--- src/rtl/dmem_stage_ctrl.sv ---
// Memory-stage controller: issues one mem_system request per load/store,
// stalls the pipeline until completion (or timeout), registers load data and
// exposes trace taps plus saturating request/hit counters.
module dmem_stage_ctrl #(
    parameter int TIMEOUT = 64,
    parameter int CNT_W   = 16
) (
    input  logic             clk,
    input  logic             rst,
    input  logic             ex_valid,
    input  logic             ex_rd,
    input  logic             ex_wr,
    input  logic [15:0]      ex_addr,
    input  logic [15:0]      ex_wdata,
    input  logic             halt,
    input  logic             ms_done,
    input  logic             ms_hit,
    input  logic             ms_err,
    input  logic [15:0]      ms_rdata,
    output logic             ms_rd,
    output logic             ms_wr,
    output logic [15:0]      ms_addr,
    output logic [15:0]      ms_wdata,
    output logic             stall,
    output logic [15:0]      rdata,
    output logic             resp_valid,
    output logic             mem_read_done,
    output logic             mem_write_done,
    output logic             dcache_req,
    output logic             dcache_hit,
    output logic             err,
    output logic [CNT_W-1:0] req_count,
    output logic [CNT_W-1:0] hit_count
);

    // Timeout counter only needs to reach TIMEOUT-1.
    localparam int TW = (TIMEOUT > 1) ? $clog2(TIMEOUT) : 1;
    localparam logic [TW-1:0] TIMEOUT_LAST = TW'(TIMEOUT - 1);

    typedef enum logic [1:0] {
        IDLE = 2'd0,
        WAIT = 2'd1,
        RESP = 2'd2
    } state_t;

    state_t state;
    state_t state_next;

    logic [15:0]      addr_q;
    logic [15:0]      wdata_q;
    logic [15:0]      rdata_q;
    logic             ld_q;
    logic             st_q;
    logic             err_q;
    logic [TW-1:0]    tcnt;
    logic [CNT_W-1:0] req_q;
    logic [CNT_W-1:0] hit_q;

    logic accept;
    logic illegal;
    logic timed_out;

    // A legal access has exactly one of read/write; both set is an illegal op.
    // halt only gates new issue, never an access already in flight.
    assign accept    = ex_valid & (ex_rd ^ ex_wr) & ~halt;
    assign illegal   = ex_valid & ex_rd & ex_wr & ~halt;
    assign timed_out = (tcnt == TIMEOUT_LAST);

    assign rdata     = rdata_q;
    assign req_count = req_q;
    assign hit_count = hit_q;

    // State register; reset abandons any in-flight access without a response.
    always_ff @(posedge clk or posedge rst) begin
        if (rst) begin
            state <= IDLE;
        end else begin
            state <= state_next;
        end
    end

    // Next-state and request/handshake outputs decoded from the current state.
    always_comb begin
        state_next     = state;
        ms_rd          = 1'b0;
        ms_wr          = 1'b0;
        ms_addr        = addr_q;
        ms_wdata       = wdata_q;
        stall          = 1'b0;
        resp_valid     = 1'b0;
        err            = 1'b0;
        mem_read_done  = 1'b0;
        mem_write_done = 1'b0;
        dcache_req     = 1'b0;
        dcache_hit     = 1'b0;
        unique case (state)
            IDLE: begin
                if (accept) begin
                    ms_rd      = ex_rd;
                    ms_wr      = ex_wr;
                    ms_addr    = ex_addr;
                    ms_wdata   = ex_wdata;
                    dcache_req = 1'b1;
                    stall      = 1'b1;
                    state_next = WAIT;
                end else if (illegal) begin
                    stall      = 1'b1;
                    state_next = RESP;
                end
            end
            WAIT: begin
                stall = 1'b1;
                if (ms_done) begin
                    dcache_hit = ms_hit;
                    state_next = RESP;
                end else if (timed_out) begin
                    state_next = RESP;
                end
            end
            RESP: begin
                resp_valid     = 1'b1;
                err            = err_q;
                mem_read_done  = ld_q & ~err_q;
                mem_write_done = st_q & ~err_q;
                state_next     = IDLE;
            end
            default: begin
                state_next = IDLE;
            end
        endcase
    end

    // Request capture, load-data register, error flag and timeout counter.
    always_ff @(posedge clk or posedge rst) begin
        if (rst) begin
            addr_q  <= '0;
            wdata_q <= '0;
            rdata_q <= '0;
            ld_q    <= 1'b0;
            st_q    <= 1'b0;
            err_q   <= 1'b0;
            tcnt    <= '0;
        end else begin
            unique case (state)
                IDLE: begin
                    if (accept) begin
                        addr_q  <= ex_addr;
                        wdata_q <= ex_wdata;
                        ld_q    <= ex_rd;
                        st_q    <= ex_wr;
                        err_q   <= 1'b0;
                        tcnt    <= '0;
                    end else if (illegal) begin
                        ld_q  <= 1'b0;
                        st_q  <= 1'b0;
                        err_q <= 1'b1;
                    end
                end
                WAIT: begin
                    if (ms_done) begin
                        err_q <= ms_err;
                        if (ld_q) begin
                            rdata_q <= ms_rdata;
                        end
                    end else if (timed_out) begin
                        err_q <= 1'b1;
                    end else begin
                        tcnt <= tcnt + 1'b1;
                    end
                end
                RESP: begin
                    err_q <= 1'b0;
                    tcnt  <= '0;
                end
                default: begin
                    err_q <= 1'b0;
                    tcnt  <= '0;
                end
            endcase
        end
    end

    // Saturating count of issued requests; holds at all-ones instead of wrapping.
    always_ff @(posedge clk or posedge rst) begin
        if (rst) begin
            req_q <= '0;
        end else if (dcache_req && (req_q != {CNT_W{1'b1}})) begin
            req_q <= req_q + 1'b1;
        end
    end

    // Saturating count of completed cache hits; spurious done never reaches here.
    always_ff @(posedge clk or posedge rst) begin
        if (rst) begin
            hit_q <= '0;
        end else if (dcache_hit && (hit_q != {CNT_W{1'b1}})) begin
            hit_q <= hit_q + 1'b1;
        end
    end

endmodule

--- config.mk ---
export PLATFORM = asap7
export DESIGN_NAME = dmem_stage_ctrl
export DESIGN_NICKNAME = d
export VERILOG_FILES = /design/src/rtl/dmem_stage_ctrl.sv
export SDC_FILE = /design/constraint.sdc
export NUM_CORES = 1
export LEC_CHECK = 0
export BUFFER_PORTS_ARGS = -buffer_cell BUFx3_ASAP7_75t_R
export CAP_MARGIN = 40
export CORE_MARGIN = 1
export CORE_UTILIZATION = 45
export CORNER = TC
export CTS_CLUSTER_DIAMETER = 15
export DETAILED_ROUTE_END_ITERATION = 8
export GPL_ROUTABILITY_DRIVEN = 0
export GPL_TIMING_DRIVEN = 1
export PLACE_DENSITY_LB_ADDON = 0.08
export SLEW_MARGIN = 20
export SYNTH_ARGS = -nofsm -noshare
export SYNTH_HDL_FRONTEND = slang
export SYNTH_SLANG_ARGS = --single-unit
--- constraint.sdc ---
# times in ps, capacitances in fF
create_clock -name clk -period 380 [get_ports clk]
set_clock_uncertainty 15 [all_clocks]
set_input_delay 57 -clock clk [delete_from_list [all_inputs] [get_ports clk]]
set_output_delay 57 -clock clk [all_outputs]
set_load 1 [all_outputs]
After elaboration in Yosys (flattened, before gate mapping)
Index checks and enable logic that the tools add are counted.
Storage, ports and cells
  bits in registers: 91
  output and inout port bits: 89
  logic and storage cells: 77
Operators by class
  add/subtract/negate cells: 3
  equality and inequality tests: 10
  multiplexer cells: 36
  bitwise logic cells: 10
  reductions and logical operators: 8
Operators by type and width (number)
  two-way mux 16 bit: 4
  adder 16 x 1 -> 16 bit, second input constant: 2
  != test 16 bit, second input constant: 2
  two-way mux 1 bit: 21
  two-way mux 6 bit: 3
  one-hot mux 6 bit (2 select lines): 1
  two-way mux 2 bit: 4
  AND 1 bit: 7
  adder 6 x 1 -> 6 bit, second input constant: 1
  == test 6 bit, second input constant: 1
  != test 2 bit, second input constant: 3
  != test 3 bit, second input constant: 2
  AND reduction 3 bit: 2
  one-hot mux 1 bit (2 select lines): 2
  one-hot mux 2 bit (2 select lines): 1
  AND reduction 2 bit: 2
  == test 2 x 1 -> 1 bit, second input constant: 1
  == test 2 bit, second input constant: 1
  logical AND 1 bit: 2
  zero test 2 bit: 1
  inverter 1 bit: 2
  nonzero test 2 bit: 1
  XOR 1 bit: 1

Logic depth before layout (Yosys ltp)
Gate-level depths: netlist of run 1.
  word-level depth: 6
  gate-level depth with buffers: 7
  mapped depth without buffers: 5

Worst setup path after synthesis of run 1
No wires, ideal clock.
  path kind: reg-to-output
  start point: register state[1]
  end point: output ms_addr[0]
  arrival: 251.3 ps
  required time: 308.0 ps
  slack: 56.7 ps
  cell stages (with the launch flop): 7
  buffers on the path: 2
  path through: DFFASRHQNx1 > NAND2x2 > OR5x1 > INVx2 > BUFx6f > BUFx2 > AO21x1
Between the ends
  cells in the longest elaborated chain, start to end: 2
Ends and longest elaborated chain
  from (decl): line 46  | state_t state;
  from (signal assigned): line 78  | state <= state_next;
  zero test 2 bit: line 96  | unique case (state)
  two-way mux 16 bit
  to (decl): line 22  | output logic [15:0] ms_addr,
Every way passes these cells.

Final worst setup path of run 1
  start point: register state[0]
  end point: output ms_wdata[0]
Between the ends
  cells in the longest elaborated chain, start to end: 2
Ends and longest elaborated chain
  zero test 2 bit: line 96
  two-way mux 16 bit
  to (decl): line 23  | output logic [15:0] ms_wdata,
Every way passes these cells.

==> metrics.yaml, run 1 <==
die_x_um: 13.9
grt_max_degree: 49
drt_iter0_markers: 147
synthArstFlopShare: 1.00
dr.max_layer_used: "M5"
whs_path_depth: 3
tightest_slew_ps: 162
grt_util_all_layers: 0.0908
reg2reg_from: "req_count[6]"
ir_drop_uv: 4660
ys_ff_latch: 91
syn2layout_area_growth_pct: 43.0
die-height_um: 13.9
hp-class: "primary input to flop"
finalNetCount: 772
setup-tns-final_ps: -536
dr_wl_m3_um: 671
fill_cells: 692
syn-cell-area_um2: 63.9
crit_path_max_fanout: 5
slew_headroom: 0.494
maxCapViolCount: 0
layout_min_cycle_time_ps: 400
yosys.area.top_type: "DFFASRHQNx1"
finalSetupViolations: 33
synth_common_cells: "DFFASRHQNx1 (91), INVx1 (67), NOR2x1 (45), AO21x1 (38), OA21x2 (22)"
power.density_nw_per_um2: 12700
dr.pass1.iters: 3
criticalPathCategory: "flop to primary output"
drt-m2-wl_um: 539
worst_r2r_path_depth: 4
rsz0062_at_grt: "yes"
final_util: 0.663
critPathRequiredTime_ps: 308
post_drt_wl_per_cell_um: 1.78
vias: 4946
cts.root.buffer_cell: "BUFx4"
drc: 0
grt_pass1_vias: 4698
hold_viol: 0
ys.flop_type: "DFFASRHQNx1"
initial_core_util: 0.464
routed_wl_mm: 1.43
yosysSeqAreaShare: 0.540
hold_path_end: "rdata[5]"
diodes: 0
synth_most_common_cell: "DFFASRHQNx1"
pin_count: 146
end_kind: "primary output"
dp_slack_ps: 19.9
cts_tree: "done"
vias_per_cell: 6.14
syn_area_per_cell_um2: 0.154
clkTransAtPathRegs_ps: 27
clock_path_buffers: 2
synth_warnings: 1
clk_latency_ps: 65
synth_cells: 415
clock_sinks: 91
violations: "negative setup slack"
cts_htree_levels: 3
cts_made_buffers: 9
synth_top_area_frac: 0.540
max_freq_mhz: 2500
holdWs_ps: 11.6
hpwl_um: 990
min_from: "ms_rdata[5]"
wl_m4_um: 160
worst-r2r-setup-slack_ps: 51
totalPowerFinal_mw: 1.16
p_leak_nw: 68.9
grt_remaining_overflow: 0
drtAntennaViolNets: 0
portBuffers: 145
finalWorstSetupSlack_ps: -19.6
yosys.cell_types.count: 30
period_share: 1.05
arrival_ps: 328
die_area_um2: 194
synth_area_leaders: "DFFASRHQNx1 (54%), NOR2x1 (6.2%), AO21x1 (5.2%), INVx1 (4.6%), OA21x2 (3.5%)"
worstSetupStartpointType: "flop"
drv_slew: 0
rows: 43
grt_pass1_wl_mm: 2.29
status: "finished with violations"
r2r_end: "req_count[11]"
coreArea_um2: 138
drive_gt1_frac: 0.420
==> flip-flops by register name, summed over array words and instances (netlist names) <==
signal and count:
rdata 16, err_q 1, ld_q 1, hit_count 16, wdata_q 16, addr_q 16, st_q 1, state 2
tcnt 6, req_count 16
==> cell usage in the layout (no fill, tap or decap), types with 13 or more instances in the layout <==
master and count:
XNOR2x2 13, BUFx3 159, AO21x1 38, OA21x2 22, NAND2x1 20, NOR2x2 16, BUFx2 44, INVx1 66
NOR2x1 29, TIEHIx1 91, DFFASRHQNx1 91, OR4x1 16
==> metrics by stage <==
step           std cells  area, µm²
3_5_place_dp         724       82.3
6_report             805       91.4
2_1_floorplan        505       67.9
4_1_cts              798       90.6
3_3_place_gp         724       82.3
5_1_grt              805       91.4
==> logic make-up after synthesis <==
logic type	Yosys count	share of synthesized area
flip-flops	91	0.540
other	1	0.000684
AO/OA/AOI/OAI	81	0.129
AND/OR/NAND/NOR	133	0.198
buffers and inverters	85	0.0707
XOR/XNOR	24	0.0625
==> what timing repair did <==
| action | CTS | global route |
|---|---|---|
| setup endpoints to repair | 35 | 36 |
| endpoints found under the hold margin | 43 | 1 |
| setup buffers | 7 | 6 |
| resized for setup | 34 | 5 |
| gates cloned | 9 | 0 |
| pin swaps | 2 | 0 |
| hold buffers | 43 | 1 |
==> worst max-delay path, stage by stage (launching register included) <==
cell         delay (ps)
DFFASRHQNx1          72
NAND2x2              13
OR5x2                67
INVx4                25
BUFx12f              26
NOR2x1               10
AO21x1               26
BUFx3                20
==> how the worst max path moves through the flow <==
stage	cells past startpoint	slack [ps]	start	end
final	7	-20	state[0]	ms_wdata[0]
after CTS	7	-23	state[0]	ms_addr[5]
after global placement	8	21	ex_rd	ms_addr[8]
after floorplan	6	57	state[1]	ms_addr[0]
after detailed placement	8	20	ex_rd	ms_addr[5]
after global routing	7	-32	state[1]	ms_wdata[12]
==> power by group <==
part | switching [mW] | internal, mW
Sequential | 0.0901 | 0.397
Combinational | 0.192 | 0.289
Clock | 0.0940 | 0.0993
==> metal layers <==
| metal | track usage | vias up |
|---|---|---|
| M1 | - | 1860 |
| M2 | 0.206 | 2711 |
| M3 | 0.170 | 304 |
| M4 | 0.0373 | 71 |
| M5 | 0.0357 | 0 |
| M6 | 0 | 0 |
| M7 | 0 | - |
==> layout make-up <==
class | count | area, µm² | share of cell area
clock buffers | 14 | 1.94 | 0.0212
clock inverters | 1 | 0.102 | 0.00112
inverters | 68 | 3.05 | 0.0333
multi-input cells | 238 | 25.8 | 0.283
flip-flops and latches | 91 | 34.5 | 0.377
well taps | 86 | 2.51 | 0.0274
tie cells | 91 | 3.98 | 0.0435
repair buffers | 215 | 19.4 | 0.212
repair inverters | 1 | 0.0875 | 0.000957
Note: power is estimated with default switching activity, not from simulation.
==> run 2: changes to the inputs <==
Settings changed: ABC_AREA from default to 1.
==> run 2 against run 1 <==
The run now ends clean. Count of clock-buffer cells in the layout is the same. Hold slack lost 2.4 ps. Synthesized cell count grew 16%. Power shrank 13%. Non-clock buffer count fell by 8. Final area increased by 5.3%. Combinational power fell by 12%. Synthesized area is 12% higher. Die area up 10%. Clock power is 6% lower. Via count grew 2.2%. Critical path type unchanged. Critical endpoint is now ms_wdata[7]. Largest cell class unchanged.
==> metrics.yaml, run 2 <==
status: "finished, final reports clean"
use_m4: 0.0331  # -0.00425
crit_path_max_fanout: 48  # +43
synth_common_cells: "DFFASRHQNx1 (91), NOR2x1 (88), INVx1 (61), AO21x1 (54), OAI21x1 (41)"
tightest_slew_ps: 134  # -28.3 ps
end_kind: "primary output"
period_share: 0.969  # -0.0826
finalWorstSetupSlack_ps: 11.8  # +31.4 ps
worst-r2r-setup-slack_ps: 38  # -13 ps
yosysSeqAreaShare: 0.482  # -0.0573
synthArstFlopShare: 1.00  # unchanged
syn-cell-area_um2: 71.5  # +12%
cts_tree: "done"
drtAntennaViolNets: 0  # unchanged
stdcell_count: 870  # +8.1%
reg2reg_from: "state[1]"
layout_commonest_cell: "BUFx3"
drive_gt1_frac: 0.371  # -0.0486
dr.pass1.iters: 2  # -1
yosys.cell_types.count: 25  # -17%
diodes: 0  # unchanged
die-height_um: 14.6  # +4.9%
portBuffers: 145  # unchanged
synth_most_common_cell: "DFFASRHQNx1"
syn_area_per_cell_um2: 0.148  # -3.9%
vias_per_cell: 5.81  # -5.4%
coreArea_um2: 156  # +13%
drc: 0  # unchanged
initial_core_util: 0.460  # -0.00382
ys.flop_type: "DFFASRHQNx1"
whs_path_depth: 3  # unchanged
hpwl_mm: 1.06  # +7.4%
final_cell_mix: "BUFx3 (155), DFFASRHQNx1 (91), TIEHIx1 (91), NOR2x1 (84), INVx1 (60)"
clkTransAtPathRegs_ps: 27  # about the same
routed_wl_mm: 1.40  # -2.4%
clock_path_buffers: 2  # unchanged
power.density_nw_per_um2: 10600  # -17%
cts.root.buffer_cell: "BUFx4"
slew_headroom: 0.582  # +0.0885
clock_sinks: 91  # unchanged
top_usage_layer: "M2"
grt_pass1_wl_mm: 2.36  # +2.8%
p_leak_nw: 72.4  # +5.1%
drt_iter0_markers: 141  # -4.1%
synth_cells: 483  # +16%
ys_ff_latch: 91  # unchanged
grt_remaining_overflow: 0  # unchanged
synth_warnings: 1  # unchanged
finalNetCount: 830  # +7.5%
use_m2: 0.183  # -0.0231
grt_util_all_layers: 0.0849  # -0.00593
drv_slew: 0  # unchanged
cts_htree_levels: 3  # unchanged
r2r_end: "hit_count[6]"
synth_top_area_frac: 0.482  # -0.0573
post_drt_wl_per_cell_um: 1.61  # -9.7%
finalSetupViolations: 0  # -100%
criticalPathCategory: "flop to primary output"
grt_pass1_vias: 5035  # +7.2%
layout_min_cycle_time_ps: 368  # -31.4 ps
synth_area_leaders: "DFFASRHQNx1 (48%), NOR2x1 (11%), OAI21x1 (6.7%), AO21x1 (6.6%), XOR2x2 (5.8%)"
dp_cells: 801  # +11%
rows: 46  # +7.0%
die_x_um: 14.6  # +4.9%
clk_latency_ps: 65  # about the same
syn2layout_area_growth_pct: 34.5
worst_r2r_path_depth: 9  # +5
die_area_um2: 213  # +10%
grt_util_m3: 0.166  # -0.00450
pin_count: 146  # unchanged
vias: 5055  # +2.2%
max_freq_mhz: 2720  # +8.5%
yosys.area.top_type: "DFFASRHQNx1"
dp_slack_ps: 29.7  # +9.88 ps
ir_drop_uv: 2840  # -39%
grt_max_degree: 56  # +14%
hold_path_end: "rdata[2]"
hp-class: "primary input to flop"
hold_viol: 0  # unchanged
cts_made_buffers: 9  # unchanged
critPathRequiredTime_ps: 308  # about the same
maxCapViolCount: 0  # unchanged
min_from: "ms_rdata[2]"
worstSetupStartpointType: "flop"
arrival_ps: 296  # -31 ps
-- run 2: changes by cell type after synthesis, sizes merged, moves of 8 or more --
cell | previous run | this run
NAND2 | 21 | 48
OR4 | 16 | 0
AND4 | 9 | 1
OA21 | 22 | 0
AO21 | 38 | 54
XOR2 | 1 | 26
NOR2 | 45 | 93
XNOR2 | 23 | 2
OAI21 | 6 | 41
OR5 | 10 | 0
-- run 2: cell type report --
type                       instances  area, µm²
fill                             831       59.4
sequential                        91       34.5
tie                               91       3.98
inverter                          68       3.11
clock inverter                     2      0.175
multi-input combinational        305       32.3
clock buffer                      14       1.75
tap                               92       2.68
timing repair buffer             207       17.7
-- run 2: kinds of logic after synthesis --
family / Yosys count / share of synthesized area
XOR/XNOR: 28 / 0.0628
buffers and inverters: 86 / 0.0697
flip-flops: 91 / 0.482
AND/OR/NAND/NOR: 175 / 0.240
other: 1 / 0.000611
AO/OA/AOI/OAI: 102 / 0.144
-- run 2: routing by layer --
layer	vias to the layer above	routed length (µm)
M1	1984	-
M2	2736	522
M3	244	675
M4	91	125
M5	0	75
M6	0	0
M7	-	0
-- run 2: how the worst max path moves through the flow --
stage | depth (start not counted) | to | startpoint | slack, ps
after floorplan | 6 | ms_addr[0] | state[0] | 59
after global placement | 7 | req_count[7] | state[0] | 36
after detailed placement | 7 | req_count[10] | state[0] | 30
after CTS | 6 | ms_wdata[6] | state[1] | 4
after global routing | 6 | ms_wdata[9] | state[1] | -4
final | 6 | ms_wdata[7] | state[1] | 12
-- run 2: where the power goes --
| group | internal [mW] | switching, mW |
|---|---|---|
| logic | 0.237 | 0.184 |
| clock network | 0.0875 | 0.0943 |
| registers | 0.351 | 0.0632 |
-- run 2: repair_timing --
action                                  CTS  global route
pin swaps                                 0             1
hold buffers                             49             0
setup buffers                             2             2
endpoints found under the setup margin   33            29
endpoints found under the hold margin    84             0
gates resized for setup                   3             6
-- run 2: critical path, cell delays in order (launching register included) --
cell         delay [ps]
DFFASRHQNx1          74
NAND2x2              25
NOR3x2               23
BUFx16f              32
NOR2x1               17
AO21x1               22
BUFx3                20
-- run 2: stage by stage --
stage,TNS [ps],instance area [µm²],power (mW),hold WS [ps],utilization
3_3_place_gp,0,89.9,0.824,45.0,0.578
6_report,0,96.2,1.02,9.13,0.618
4_1_cts,0,95.7,1.02,6.01,0.615
5_1_grt,-19.4,96.2,1.06,2.89,0.618
3_5_place_dp,0,89.9,0.829,45.3,0.578
2_1_floorplan,0,75.5,0.670,41.9,-
==> run 3: changes to the inputs <==
Settings changed: GPL_ROUTABILITY_DRIVEN 0 to default, RECOVER_POWER from default to 50.
==> run 3 against run 2 <==
The flow now finishes with violations (max-slew violations). Register-to-register slack about the same. Power down 0.30%. Core utilization down 0.17 points. First-iteration DRC count down 5.0%. Clock power about the same. Routed wire length up 0.57%. Combinational power about the same. Die area unchanged. Sequential power about the same. Critical path depth unchanged. Maximum frequency up 0.61%. Critical path type unchanged. Largest cell class unchanged. Highest routed layer unchanged.
==> metrics.yaml, run 3 (same netlist as run 2, synthesis figures left out) <==
reg2reg_from: "state[1]"
stdcell_count: 870  # unchanged
cts.root.buffer_cell: "BUFx4"
finalWorstSetupSlack_ps: 14.0  # +2.22 ps
hold_viol: 0  # unchanged
wl_m4_um: 127  # +1.6%
layout_commonest_cell: "BUFx3"
min_from: "ms_rdata[2]"
vias: 5044  # -0.22%
violations: "max-slew violations"
worstSetupStartpointType: "flop"
cts_htree_levels: 3  # unchanged
die-height_um: 14.6  # unchanged
hp-class: "primary input to flop"
layout_min_cycle_time_ps: 366  # -2.22 ps
fill_cells: 838  # +0.84%
r2r_end: "hit_count[6]"
crit_path_max_fanout: 19  # -60%
hpwl_mm: 1.06  # unchanged
clk_latency_ps: 66  # about the same
rows: 46  # unchanged
critPathRequiredTime_ps: 308  # about the same
dr.pass1.iters: 3  # +1
grt_max_degree: 56  # unchanged
max_freq_mhz: 2730  # +0.61%
finalNetCount: 830  # unchanged
tightest_slew_ps: 321  # +188 ps
grt_pass1_wl_mm: 2.36  # unchanged
clock_sinks: 91  # unchanged
seqPwrFrac: 0.408  # about the same
drt_iter0_markers: 134  # -5.0%
post_drt_wl_per_cell_um: 1.62  # +0.57%
grt_pass1_vias: 5035  # unchanged
maxCapViolCount: 0  # unchanged
pin_count: 146  # unchanged
combPwrFrac: 0.413  # about the same
clock_path_buffers: 2  # unchanged
switchingPower_mw: 0.340  # -0.37%
drtAntennaViolNets: 0  # unchanged
clkTransAtPathRegs_ps: 27  # about the same
crit_start: "state[0]"
rsz0062_at_grt: "no"
arrival_ps: 294  # -2 ps
cts_tree: "done"
routed_wl_mm: 1.41  # +0.57%
p_leak_nw: 72.0  # -0.55%
worst-r2r-setup-slack_ps: 38  # about the same
drive_gt1_frac: 0.368  # -0.00386
endpoint: "ms_wdata[11]"
dr_wl_m3_um: 677  # +0.30%
holdWs_ps: 9.07  # -0.0647 ps
finalSetupViolations: 0  # unchanged
drc: 0  # unchanged
gp_congestion: 0.556
die_area_um2: 213  # unchanged
p_sw_frac: 0.336  # about the same
power.density_nw_per_um2: 10600  # about the same
final_cell_mix: "BUFx3 (152), DFFASRHQNx1 (91), TIEHIx1 (91), NOR2x1 (86), INVx1 (61)"
slew_headroom: -0.00406  # -0.586
status: "finished with violations"
dp_cells: 801  # unchanged
totalPowerFinal_mw: 1.01  # -0.30%
coreArea_um2: 156  # unchanged
syn2layout_area_growth_pct: 34.2
grt_util_all_layers: 0.0849  # unchanged
clkPwrFrac: 0.179  # about the same
vias_per_cell: 5.80  # -0.22%
ir_drop_uv: 2820  # -0.84%
end_kind: "primary output"
diodes: 0  # unchanged
worst_r2r_path_depth: 9  # unchanged
portBuffers: 145  # unchanged
cts_made_buffers: 9  # unchanged
period_share: 0.963  # -0.00584
criticalPathCategory: "flop to primary output"
drt-m2-wl_um: 526  # +0.77%
setup-tns-final_ps: 0  # unchanged
dr.max_layer_used: "M5"
drv_slew: 23  # +23
initial_core_util: 0.460  # unchanged
die_x_um: 14.6  # unchanged
p_int_mw: 0.673  # -0.26%
whs_path_depth: 3  # unchanged
grt_remaining_overflow: 0  # unchanged
dp_slack_ps: 29.7  # unchanged
run 3: changes by cell type in the layout (fill, tap and decap cells not counted):
| cell | previous run | this run |
|---|---|---|
| BUFx2 | 50 | 54 |
| BUFx3 | 155 | 152 |
| NOR2x1 | 84 | 86 |
| NOR2x2 | 9 | 7 |
| BUFx6f | 2 | 1 |
| INVx1 | 60 | 61 |
| INVx3 | 2 | 1 |
run 3: timing repair:
action	in CTS	in global routing
cloned	0	0
gates resized for setup	3	6
pin swaps	0	1
setup buffers	2	2
hold endpoints to repair	84	0
endpoints found under the setup margin	33	29
hold buffers	49	0
run 3: power by group through the flow:
| stage | clock network, mW | logic (mW) | registers (mW) |
|---|---|---|---|
| floorplan | 0 | 0.253 | 0.417 |
| global placement | 0 | 0.404 | 0.420 |
| detailed placement | 0 | 0.408 | 0.421 |
| CTS | 0.186 | 0.421 | 0.413 |
| global route | 0.196 | 0.442 | 0.419 |
| finish | 0.182 | 0.419 | 0.414 |
run 3: how the worst min path moves through the flow:
stage,endpoint
finish,rdata[2]
global route,rdata[2]
CTS,rdata[2]
detailed placement,req_count[15]
global placement,hit_count[15]
floorplan,req_count[15]
run 3: routing by layer:
layer	vias to the layer above	track usage
M1	1984	-
M2	2731	0.183
M3	239	0.166
M4	90	0.0331
M5	0	0.0351
M6	0	0
M7	-	0
run 3: cell type report:
cell class	count	area, µm²	share of cell area
clock buffers	14	1.75	0.0182
clock inverters	2	0.175	0.00182
inverters	68	3.08	0.0321
multi-input cells	305	32.2	0.335
flip-flops and latches	91	34.5	0.359
well taps	92	2.68	0.0280
tie cells	91	3.98	0.0415
repair buffers	207	17.6	0.184
run 3: critical path, stage by stage, from the launching register on:
cell	delay [ps]
DFFASRHQNx1	73
NAND2x2	26
NOR3x2	23
BUFx3	43
NOR2x1	17
AO21x1	23
BUFx3	20
run 3: per-stage QoR:
stage	utilization	instance area, µm²
after floorplan	-	75.5
after global placement	0.578	89.9
after detailed placement	0.578	89.9
after CTS	0.615	95.7
after global routing	0.617	96.0
final	0.617	96.0
